**src/rtl/col_sched_if.sv**
```systemverilog
// Column scheduler bus: theta input, column stream handshake and mask outputs.
// The scheduler uses the slave side; its driver uses the master side.
interface col_sched_if #(
  parameter int THETA_RES = 27,
  parameter int NUM_COLS  = 64
);
  localparam int CW = $clog2(NUM_COLS);

  logic [THETA_RES-1:0] theta_in;
  logic                 theta_valid_in;
  logic [NUM_COLS-1:0]  col_mask_out;
  logic                 mask_valid_out;
  logic [CW-1:0]        sector_out;
  logic [CW-1:0]        col_idx_out;
  logic                 col_valid_out;
  logic                 col_ready_in;
  logic                 col_last_out;
  logic                 busy_out;

  modport master (
    output theta_in, theta_valid_in, col_ready_in,
    input  col_mask_out, mask_valid_out, sector_out,
    input  col_idx_out, col_valid_out, col_last_out, busy_out
  );

  modport slave (
    input  theta_in, theta_valid_in, col_ready_in,
    output col_mask_out, mask_valid_out, sector_out,
    output col_idx_out, col_valid_out, col_last_out, busy_out
  );
endinterface

```
**src/rtl/col_sched.sv**
```systemverilog
// Sector-driven column window scheduler with back-pressured index stream.
// Define COL_SCHED_ALL_COLS_EN to stream every column on each sector change.
module col_sched #(
  parameter int THETA_RES = 27,
  parameter int NUM_COLS  = 64,
  parameter int WINDOW    = 16
) (
  input  logic       clk_in,
  input  logic       rst_in,
  col_sched_if.slave bus
);
  localparam int CW = $clog2(NUM_COLS);
`ifdef COL_SCHED_ALL_COLS_EN
  localparam int EFF_W = NUM_COLS;
`else
  localparam int EFF_W = WINDOW;
`endif
  localparam logic [CW-1:0] HALF     = CW'(EFF_W / 2);
  localparam logic [CW:0]   LAST_CNT = (CW+1)'(EFF_W - 1);
  localparam logic [CW:0]   W_CMP    = (CW+1)'(EFF_W);

  typedef enum logic {
    S_IDLE,
    S_STREAM
  } state_t;

  state_t               r_state;
  state_t               w_nxt_state;
  logic                 r_seen;
  logic [CW-1:0]        r_last_sec;
  logic                 r_pend_vld;
  logic [CW-1:0]        r_pend_sec;
  logic [CW-1:0]        r_sector;
  logic [NUM_COLS-1:0]  r_mask;
  logic                 r_mask_valid;
  logic [CW:0]          r_count;
  logic [CW-1:0]        r_idx;
  logic                 r_col_valid;
  logic                 r_col_last;

  logic [CW-1:0]        w_sec;
  logic                 w_acc;
  logic                 w_hs;
  logic                 w_done;
  logic                 w_load;
  logic [CW-1:0]        w_load_sec;
  logic [CW-1:0]        w_start;
  logic [NUM_COLS-1:0]  w_mask;
  logic [CW-1:0]        w_d;
  logic                 w_unused;

  assign w_unused = ^bus.theta_in[THETA_RES-CW-1:0];
  assign w_sec    = bus.theta_in[THETA_RES-1 -: CW];
  assign w_acc    = bus.theta_valid_in &&
                    (!r_seen || (w_sec != r_last_sec));
  assign w_hs     = r_col_valid && bus.col_ready_in;
  assign w_done   = w_hs && r_col_last;

  // Incoming theta takes priority over anything held in pending.
  assign w_load_sec = w_acc ? w_sec : r_pend_sec;

`ifdef COL_SCHED_ALL_COLS_EN
  assign w_start = '0;
`else
  assign w_start = w_load_sec - HALF;
`endif

  always_comb begin
    w_mask = '0;
    w_d    = '0;
    for (int i = 0; i < NUM_COLS; i++) begin
      w_d       = CW'(i) - w_start;
      w_mask[i] = ({1'b0, w_d} < W_CMP);
    end
  end

  always_comb begin
    w_nxt_state = r_state;
    w_load      = 1'b0;
    unique case (r_state)
      S_IDLE: begin
        if (w_acc) begin
          w_load      = 1'b1;
          w_nxt_state = S_STREAM;
        end
      end
      S_STREAM: begin
        if (w_done) begin
          if (w_acc || r_pend_vld) begin
            w_load = 1'b1;
          end else begin
            w_nxt_state = S_IDLE;
          end
        end
      end
      default: w_nxt_state = S_IDLE;
    endcase
  end

  always_ff @(posedge clk_in) begin
    if (rst_in) begin
      r_state      <= S_IDLE;
      r_seen       <= 1'b0;
      r_last_sec   <= '0;
      r_pend_vld   <= 1'b0;
      r_pend_sec   <= '0;
      r_sector     <= '0;
      r_mask       <= '0;
      r_mask_valid <= 1'b0;
      r_count      <= '0;
      r_idx        <= '0;
      r_col_valid  <= 1'b0;
      r_col_last   <= 1'b0;
    end else begin
      r_state      <= w_nxt_state;
      r_mask_valid <= w_load;
      if (w_acc) begin
        r_seen     <= 1'b1;
        r_last_sec <= w_sec;
      end
      if (w_load) begin
        r_pend_vld  <= 1'b0;
        r_sector    <= w_load_sec;
        r_mask      <= w_mask;
        r_count     <= '0;
        r_idx       <= w_start;
        r_col_valid <= 1'b1;
        r_col_last  <= (LAST_CNT == '0);
      end else begin
        if (w_acc && (r_state == S_STREAM)) begin
          r_pend_vld <= 1'b1;
          r_pend_sec <= w_sec;
        end
        if (w_done) begin
          r_col_valid <= 1'b0;
          r_col_last  <= 1'b0;
        end else if (w_hs) begin
          r_count    <= r_count + 1'b1;
          r_idx      <= r_idx + 1'b1;
          r_col_last <= ((r_count + 1'b1) == LAST_CNT);
        end
      end
    end
  end

  assign bus.col_mask_out   = r_mask;
  assign bus.mask_valid_out = r_mask_valid;
  assign bus.sector_out     = r_sector;
  assign bus.col_idx_out    = r_idx;
  assign bus.col_valid_out  = r_col_valid;
  assign bus.col_last_out   = r_col_last;
  assign bus.busy_out       = (r_state == S_STREAM);
endmodule
```
**src/flat_wrapper.sv**
```systemverilog
// flat-port wrapper written by rule: the top's interface ports become plain ports
module col_sched_flat 
#(
  parameter int THETA_RES = 27,
  parameter int NUM_COLS  = 64,
  parameter int WINDOW    = 16
)
  (clk_in, rst_in, bus_theta_in, bus_theta_valid_in, bus_col_ready_in, bus_col_mask_out, bus_mask_valid_out, bus_sector_out, bus_col_idx_out, bus_col_valid_out, bus_col_last_out, bus_busy_out);
  col_sched_if #(.THETA_RES(THETA_RES), .NUM_COLS(NUM_COLS)) bus_i ();
  input  logic clk_in;
  input  logic rst_in;
  input wire logic [$bits(bus_i.theta_in)-1:0] bus_theta_in;
  input wire logic [$bits(bus_i.theta_valid_in)-1:0] bus_theta_valid_in;
  input wire logic [$bits(bus_i.col_ready_in)-1:0] bus_col_ready_in;
  output wire logic [$bits(bus_i.col_mask_out)-1:0] bus_col_mask_out;
  output wire logic [$bits(bus_i.mask_valid_out)-1:0] bus_mask_valid_out;
  output wire logic [$bits(bus_i.sector_out)-1:0] bus_sector_out;
  output wire logic [$bits(bus_i.col_idx_out)-1:0] bus_col_idx_out;
  output wire logic [$bits(bus_i.col_valid_out)-1:0] bus_col_valid_out;
  output wire logic [$bits(bus_i.col_last_out)-1:0] bus_col_last_out;
  output wire logic [$bits(bus_i.busy_out)-1:0] bus_busy_out;
  assign bus_i.theta_in = bus_theta_in;
  assign bus_i.theta_valid_in = bus_theta_valid_in;
  assign bus_i.col_ready_in = bus_col_ready_in;
  assign bus_col_mask_out = bus_i.col_mask_out;
  assign bus_mask_valid_out = bus_i.mask_valid_out;
  assign bus_sector_out = bus_i.sector_out;
  assign bus_col_idx_out = bus_i.col_idx_out;
  assign bus_col_valid_out = bus_i.col_valid_out;
  assign bus_col_last_out = bus_i.col_last_out;
  assign bus_busy_out = bus_i.busy_out;
  col_sched #(.THETA_RES(THETA_RES), .NUM_COLS(NUM_COLS), .WINDOW(WINDOW)) u_core (.clk_in(clk_in), .rst_in(rst_in), .bus(bus_i));
endmodule
```
**config.mk**
```make
export PLATFORM = ihp-sg13g2
export DESIGN_NAME = col_sched_flat
export DESIGN_NICKNAME = d
export VERILOG_FILES = /design/src/rtl/col_sched_if.sv /design/src/rtl/col_sched.sv /design/src/flat_wrapper.sv
export SDC_FILE = /design/constraint.sdc
export NUM_CORES = 1
export LEC_CHECK = 0
export BUFFER_PORTS_ARGS = -buffer_cell sg13g2_buf_2
export CAP_MARGIN = 40
export CORE_MARGIN = 20
export CORE_UTILIZATION = 50
export DETAILED_ROUTE_END_ITERATION = 8
export PLACE_DENSITY = 0.74
export SLEW_MARGIN = 25
export SYNTH_ARGS = -nofsm -noshare
export SYNTH_HDL_FRONTEND = slang
export SYNTH_SLANG_ARGS = --single-unit
```
**constraint.sdc**
```tcl
create_clock -name clk_in -period 2.8 [get_ports clk_in]
set_input_delay 0.28 -clock clk_in [delete_from_list [all_inputs] [get_ports clk_in]]
set_output_delay 0.28 -clock clk_in [all_outputs]
set_load 0.02 [all_outputs]
```
Word level (Yosys, flattened, before mapping)
Cells that the tools add are included.

Input port bits: 31. Logic and storage cells: 175. Register bits: 101. Output and inout port bits: 80.

$lt $le $gt $ge: 64. $add $sub $neg: 67. Multiplexer cells: 12. Reductions and logical operators: 14. Bitwise gates (word level): 3. Equality and inequality tests: 3.

Operator list (count): less-than comparator 6 x 5 -> 1 bit (second input constant) (64); subtractor 6 bit (first input constant) (32); subtractor 5 x 6 -> 6 bit (first input constant) (16); subtractor 4 x 6 -> 6 bit (first input constant) (8); 2-to-1 mux 6 bit (4); subtractor 3 x 6 -> 6 bit (first input constant) (4); subtractor 1 x 6 -> 6 bit (first input constant) (2); subtractor 2 x 6 -> 6 bit (first input constant) (2); adder 7 x 1 -> 7 bit (second input constant) (1); == test 7 x 4 -> 1 bit (second input constant) (1); adder 6 x 1 -> 6 bit (second input constant) (1); 2-to-1 mux 1 bit (6); != test 6 bit (1); AND reduction 2 bit (3); subtractor 6 x 4 -> 6 bit (second input constant) (1); logical AND 1 bit (4); case mux 1 bit (2 select lines) (2); nonzero test 2 bit (2); inverter 1 bit (3); OR reduction 3 bit (1); logical OR 1 bit (2); != test 2 bit (second input constant) (1); OR reduction 2 bit (1); logical NOT 1 bit (1).

Depth between registers and ports, before layout
Gate-level depths: netlist of the first run.

Depth after elaboration: 9. Gate-level depth with buffers: 12. Gate-level depth less buffers: 7.

Least setup slack after synthesis of the first run
No wires, ideal clock.

Path type: input-to-reg. Start point: in bus_theta_in[21]. End point: reg u_core.r_mask[25], in the netlist u_core.bus.col_mask_out[25]. Arrival time: 1.437 ns. Setup time: 0.126 ns. Data required time: 2.674 ns. Setup slack: 1.237 ns. Path buffers: 4. Stages: 11. Path through: buf_16 xnor2_1 nand4_1 o21ai_1 buf_4 buf_16 mux2_2 xnor2_1 buf_8 nand3_1 a21oi_1.

Longest elaborated chain between the ends: 7.

RTL lines: from (decl) (RTL line flat_wrapper.sv:12) `input wire logic [$bits(bus_i.theta_in)-1:0] bus_theta_in;`; != test 6 bit (RTL line col_sched.sv:55) `(!r_seen || (w_sec != r_last_sec));`; logical OR 1 bit (RTL line col_sched.sv:55); logical AND 1 bit (RTL line col_sched.sv:54) `assign w_acc = bus.theta_valid_in &&`; 2-to-1 mux 6 bit / logical OR 1 bit (equally long branches) (RTL line col_sched.sv:60, col_sched.sv:89); subtractor 6 x 4 -> 6 bit / 2-to-1 mux 1 bit (equally long branches) (RTL line col_sched.sv:65, col_sched.sv:89); subtractor 5 x 6 -> 6 bit / 2-to-1 mux 1 bit (equally long branches) (RTL line col_sched.sv:72, col_sched.sv:88); less-than comparator 6 x 5 -> 1 bit / case mux 1 bit (2 select lines) (equally long branches) (RTL line col_sched.sv:73, col_sched.sv:80); to (signal assigned) (RTL line col_sched.sv:124) `r_mask <= w_mask;`; to (decl) (RTL line col_sched.sv:34) `logic [NUM_COLS-1:0] r_mask;`.

Parallel ways exist; a longest one is shown, timed or not. A chain may end at the register's enable or synchronous reset.

Worst setup path after layout of the first run
Start point: reg u_core.r_last_sec[3]. End point: reg u_core.r_mask[15], in the netlist u_core.bus.col_mask_out[15].

Longest elaborated chain between the ends: 7.

RTL lines: from (decl) (RTL line col_sched.sv:30) `logic [CW-1:0] r_last_sec;`; from (signal assigned) (RTL line col_sched.sv:119) `r_last_sec <= w_sec;`; != test 6 bit (*) (RTL line col_sched.sv:55); logical OR 1 bit (*) (RTL line col_sched.sv:55); logical AND 1 bit (*) (RTL line col_sched.sv:54); 2-to-1 mux 6 bit / logical OR 1 bit (equally long branches) (RTL line col_sched.sv:60, col_sched.sv:89); subtractor 6 x 4 -> 6 bit / 2-to-1 mux 1 bit (equally long branches) (RTL line col_sched.sv:65, col_sched.sv:89); subtractor 4 x 6 -> 6 bit / 2-to-1 mux 1 bit (equally long branches) (RTL line col_sched.sv:72, col_sched.sv:88); less-than comparator 6 x 5 -> 1 bit / case mux 1 bit (2 select lines) (equally long branches) (RTL line col_sched.sv:73, col_sched.sv:80).

Mark *: on every way between the ends. The rest lies on a longest branch, timed or not.

==> reports/summary.txt, run 1 <==
Ports: 111
clock skew: 0.01635 ns
Root Buffer: buf_8
# resized after CTS: 0
IO buf count: 89
CTS tree: done
worst-margin pin slew: 0.4084 ns
setup TNS: 0 ns
RSZ-0062 raised after global routing: no
max_cap viols: 0
net count reported at finish: 848
WL Metal2: 10470 µm
clock buffer count from CTS: 17
Chip Width: 182.1 µm
#FFs+latches synth: 101
hold path endpoint: u_core.r_last_sec[5]
GP Congestion: 0.5135
synthesized area: 0.01009 mm²
largest net degree at the start of global routing: 17
worst r2r path cells: 9
Yosys warning count: 1
Yosys cell types: 33
first-pass GRT wire length: 32030 µm
DIE HEIGHT: 182.1 µm
Core Area: 0.01927 mm²
FF-to-FF setup slack: 0.81 ns
Mapped Avg Cell Area: 16.68 µm²
Vias: 4791
max_slew headroom: 0.8371
Util after Layout: 0.6320
pins over their fanout limit: 1
pwr dens: 311.4 mW/mm²
leakage: 514.4 nW
CP Class: reg -> reg
RR Endpoint: u_core.bus.col_mask_out[15]
Finished Layout Cells: 826
cell taking the most area after synthesis: dfrbpq_1
peak fanout along the critical path: 8
CP startpoint kind: register
worst-skew pair later-pin latency: 0.30 ns
Post-Syn Instances: 605
Hold WS: 0.2020 ns
vias in the first global route: 4860
Detailed Place HPWL: 16360 µm
final WL: 20450 µm
final worst slack: 0.8118 ns
Metal4 WL: 924 µm
DP Worst Slack: 0.6179 ns
clock-pin transition on the worst setup and hold timing paths: 0.03 ns
fill cell count: 974
Max IR drop VDD: 5.703 mV
placed cells: 798
Fin. Hold Viols: 0
share of cells above drive strength 1: 0.1416
fin crit share: 0.7101
clock sink total: 101
Starting DRT DRC Count: 336
initial antenna violation count: 0
Slew Limit Fails: 0
# setup viols final: 0
Initial Util: 0.5236
WHS Path Cells: 3
worst path arrival time: 2.16 ns
post-synth top area share: 0.4904
Pre-antenna DRT Iters: 4
Metal3 wire length: 9037 µm
overall routing resource usage: 0.08268
n_diodes: 0
H-tree levels: 4
GRT overflow: 0
crit end category: register
n_taps: 0
failing checks: max-fanout violations
Syn-to-layout area delta: 20.70%
routed len/inst: 24.75 µm
minimum clock period: 1.988 ns
CP required: 2.97 ns
outcome: finished with violations
Die ar.: 0.03314 mm²
hold bufs inserted after CTS: 0
Post-CTS Setup Inserts: 0
f_max: 0.5030 GHz
RR Startpoint: u_core.r_last_sec[3]
Synth area leaders: dfrbpq_1 49%, a21oi_1 7.5%, mux2_1 5.2%
worst hold path class: in -> reg
row count: 36
min-delay src: bus_theta_in[26]
register area share after synthesis: 0.4904
Clock Path Buffers: 2
Residual DRC: 0
post-route ant nets: 0
Vias per Instance: 5.800
-- sequential cells by signal (all words and copies together), names as in the netlist --
register                   flops
u_core.bus.busy_out            1
u_core.bus.col_idx_out         6
u_core.bus.col_last_out        1
u_core.bus.col_mask_out       64
u_core.bus.col_valid_out       1
u_core.bus.mask_valid_out      1
u_core.bus.sector_out          6
u_core.r_count                 7
u_core.r_last_sec              6
u_core.r_pend_sec              6
u_core.r_pend_vld              1
u_core.r_seen                  1
-- cells in the mapped netlist, drive strengths merged --
cell    instances
nand2          70
dfrbpq        101
mux2           33
or2             5
a21oi          84
xor2           15
inv            11
buf            60
xnor2          25
nand3b          1
and2           11
tiehi           1
and3            3
a221oi          5
mux4            1
nor3            6
nand4           3
and4            1
nor2           59
nor4            3
o21ai          40
a22oi          22
nand3          35
nand2b          5
nor2b           5
-- how the worst max path moves through the flow --
stage                                    start                           to  slack, ns  cells past startpoint
final                     u_core.r_last_sec[3]  u_core.bus.col_mask_out[15]       0.81                      9
after CTS                 u_core.r_last_sec[4]  u_core.bus.col_mask_out[15]       0.81                      9
after floorplan               bus_theta_in[21]  u_core.bus.col_mask_out[25]       1.24                     11
after global routing      u_core.r_last_sec[4]  u_core.bus.col_mask_out[47]       0.57                      9
after detailed placement      bus_theta_in[21]  u_core.bus.col_mask_out[47]       0.62                     10
after global placement        bus_theta_in[21]  u_core.bus.col_mask_out[15]       0.65                     10
-- report_power, final --
group	total (W)	switching (W)	internal (W)
Sequential	0.00209	0.0000340	0.00205
Clock	0.00130	0.000432	0.000867
Combinational	0.000406	0.000259	0.000147
-- final cells by class --
type | count | area (µm²) | area share
flip-flops and latches | 101 | 4948 | 0.4063
multi-input cells | 432 | 4349 | 0.3571
repair buffers | 153 | 1279 | 0.1050
clock buffers | 17 | 749.3 | 0.06153
tie cells | 101 | 733.0 | 0.06019
clock inverters | 11 | 59.88 | 0.004917
inverters | 11 | 59.88 | 0.004917
-- cell usage in the layout (no fill, tap or decap), drive strengths merged, types with 5 or more instances in the layout --
cell and n:
a21oi 84, a221oi 5, a22oi 22, and2 11, buf 170, dfrbpq 101
inv 22, mux2 33, nand2 70, nand2b 5, nand3 35, nor2 59
nor2b 5, nor3 6, o21ai 40, or2 5, tiehi 101, xnor2 25
xor2 15
-- per-stage QoR --
step           instance area, µm²  total power [W]
4_1_cts                     12180         0.003815
2_1_floorplan               10820         0.002399
5_1_grt                     12180         0.003909
3_3_place_gp                11370         0.002496
3_5_place_dp                11370         0.002507
6_report                    12180         0.003792
-- worst max-delay path: stages, from the launching register on --
cell,delay [ns]
dfrbpq_1,0.19
xnor2_1,0.13
nand3_1,0.14
o21ai_1,0.26
buf_2,0.21
a21oi_1,0.27
buf_1,0.25
xnor2_1,0.19
nand3_1,0.13
a21oi_1,0.09
-- kinds of logic (layout without fill, tap and decap cells) --
family          Yosys count  count (layout)  share of synthesized area
other cells               1             101                  0.0007194
xor+xnor                 40              40                    0.05755
simple gates            207             207                     0.1667
mux                      34              34                    0.06384
flops                   101             101                     0.4904
buf+inv                  71             192                    0.07787
compound gates          151             151                     0.1429
-- layer usage --
metal	GRT usage	vias up	share of wire
Metal5	0	-	0.00059
Metal4	0.003907	3	0.045
Metal3	0.1306	129	0.44
Metal1	-	2471	-
Metal2	0.2052	2188	0.51
(Power assumes the default switching activity.)
==> inputs of run 2 (changes only) <==
Settings changed: ABC_AREA from default to 1, PLACE_DENSITY 0.74 to 0.75.
Clock period 2.8 ns to 2.1 ns, I/O delays scaled along.
==> reports/summary.txt, run 2 <==
outcome: finished with violations
failing checks: max-fanout violations
H-tree levels: 4
Psw: 0.0008862 W
CTS tree: done
final WL: 19490 µm
DP Worst Slack: 0.1579 ns
crit end category: register
net count reported at finish: 900
worst-skew pair later-pin latency: 0.34 ns
Mapped Avg Cell Area: 14.65 µm²
n_taps: 0
final worst slack: 0.2385 ns
synthesized area: 0.009506 mm²
Int Pwr: 0.003490 W
Detailed Place HPWL: 15660 µm
#FFs+latches synth: 101
setup TNS: 0 ns
synth cell count leaders: 197 x nand2_1, 101 x dfrbpq_1, 61 x o21ai_1, 56 x nor2_1, 42 x inv_1
f_max: 0.5372 GHz
fin crit share: 0.8864
RR Startpoint: u_core.r_last_sec[5]
# resized after CTS: 0
Fin. Hold Viols: 0
Ports: 111
switching share of power: 0.2025
first-pass GRT wire length: 30360 µm
hold bufs inserted after CTS: 0
Metal3 wire length: 8833 µm
overall routing resource usage: 0.08437
Post-CTS Setup Inserts: 0
WHS Path Cells: 2
Post-Syn Instances: 649
DIE HEIGHT: 177.9 µm
top-count cell post-synth: nand2_1
Residual DRC: 0
Yosys cell types: 30
cell taking the most area after synthesis: dfrbpq_1
Vias: 4679
commonest cells after routing, fill and taps aside: 197 x nand2_1, 101 x dfrbpq_1, 101 x tiehi, 89 x buf_2, 61 x o21ai_1
Metal4 WL: 460 µm
Initial Util: 0.5234
clock sink total: 101
pwr dens: 380.4 mW/mm²
FF-to-FF setup slack: 0.24 ns
worst r2r path cells: 15
Core Area: 0.01816 mm²
Syn-to-layout area delta: 21.03%
clock network power share: 0.246
pins over their fanout limit: 1
leakage: 465.2 nW
Hold WS: 0.05606 ns
clock-pin transition on the worst setup and hold timing paths: 0.04 ns
share of cells above drive strength 1: 0.1822
clock skew: 0.003567 ns
post-route ant nets: 0
post-synth top area share: 0.5205
clock buffer count from CTS: 17
initial antenna violation count: 0
Seq pwr share: 0.635
GRT overflow: 0
max layer used: Metal4
IO buf count: 89
Pre-antenna DRT Iters: 4
Max IR drop VDD: 7.722 mV
Vias per Instance: 5.329
combinational power share: 0.118
CP Class: reg -> reg
RSZ-0062 raised after global routing: no
max_slew headroom: 0.8879
GP Congestion: 0.5055
Yosys warning count: 1
minimum clock period: 1.862 ns
CP startpoint kind: register
RR Endpoint: u_core.bus.col_mask_out[44]
worst hold path class: in -> reg
Pwr Total: 0.004377 W
Starting DRT DRC Count: 236
register area share after synthesis: 0.5205
Root Buffer: buf_4
routed len/inst: 22.20 µm
Synth area leaders: dfrbpq_1 52%, nand2_1 15%, o21ai_1 5.8%
max_cap viols: 0
Die ar.: 0.03164 mm²
most common cell after layout, fill and taps aside: nand2_1
Slew Limit Fails: 0
Clock Path Buffers: 2
peak fanout along the critical path: 8
Area after DPL: 0.01105 mm²
# setup viols final: 0
Chip Width: 177.9 µm
min-delay src: rst_in
max reg flops: 64
n_diodes: 0
post-layout instance area: 0.01151 mm²
WL Metal2: 10200 µm
worst path arrival time: 2.08 ns
hold path endpoint: u_core.bus.sector_out[1]
largest net degree at the start of global routing: 17
row count: 35
Primary FF master, synth: dfrbpq_1
CP required: 2.32 ns
vias in the first global route: 4792
worst-margin pin slew: 0.2811 ns
## run 2: cell types whose count changed in the layout (fill, tap and decap cells not counted), sizes merged, moves of 22 or more
cell | before | now
a21oi | 84 | 34
a22oi | 22 | 0
buf | 170 | 140
inv | 22 | 69
mux2 | 33 | 0
nand2 | 70 | 216
## run 2: logic make-up (layout without fill, tap and decap cells)
kind of cell / after synthesis / in the layout / share of synthesized area
DFF: 101 / 101 / 0.5205
xor gates and xnor gates: 12 / 12 / 0.01832
other: 1 / 101 / 0.0007635
buffers and inverters: 80 / 209 / 0.06261
and+or+nand+nor: 358 / 358 / 0.3043
AOI/OAI and AO/OA: 97 / 97 / 0.09353
## run 2: worst max-delay path by stage
stage / start / to
finish: u_core.r_last_sec[5] / u_core.bus.col_mask_out[44]
global route: u_core.r_last_sec[3] / u_core.bus.col_mask_out[33]
CTS: u_core.r_last_sec[5] / u_core.bus.col_mask_out[18]
detailed placement: bus_theta_in[22] / u_core.bus.col_mask_out[18]
global placement: bus_theta_in[25] / u_core.bus.col_mask_out[50]
floorplan: bus_theta_in[24] / u_core.bus.col_mask_out[44]
## run 2: power groups by stage
stage / combinational (W) / sequential, W / clock, W
finish: 0.000518 / 0.00278 / 0.00108
global route: 0.000577 / 0.00279 / 0.00117
CTS: 0.000517 / 0.00278 / 0.00110
detailed placement: 0.000514 / 0.00281 / 0
global placement: 0.000503 / 0.00281 / 0
floorplan: 0.000293 / 0.00285 / 0
## run 2: layer usage
metal,vias up,track usage
Metal5,-,0
Metal4,0,0.003465
Metal3,83,0.1352
Metal2,2107,0.2074
Metal1,2489,-
## run 2: critical path, cell delays in order (launching register included)
cell      delay [ns]
dfrbpq_1        0.21
inv_1           0.04
nand2_1         0.04
nand3_1         0.09
nor2_1          0.10
nand2_2         0.12
nand2_2         0.11
nand2_1         0.06
nand2_1         0.14
buf_1           0.16
nand2_1         0.10
nor2_1          0.18
inv_1           0.09
nand3_1         0.07
nand3_1         0.17
nand2_1         0.06
## run 2: per-stage QoR
step	utilization	instances
after global placement	0.6086	850
after detailed placement	0.6086	850
after global routing	0.6335	878
final	0.6335	878
after floorplan	-	749
after CTS	0.6335	878
## run 2: layout make-up
class | count | area (µm²)
fillers | 982 | 6657
flip-flops and latches | 101 | 4948
multi-input cells | 467 | 3955
repair buffers | 123 | 1054
tie cells | 101 | 733.0
clock buffers | 17 | 391.9
inverters | 58 | 362.9
clock inverters | 11 | 59.88
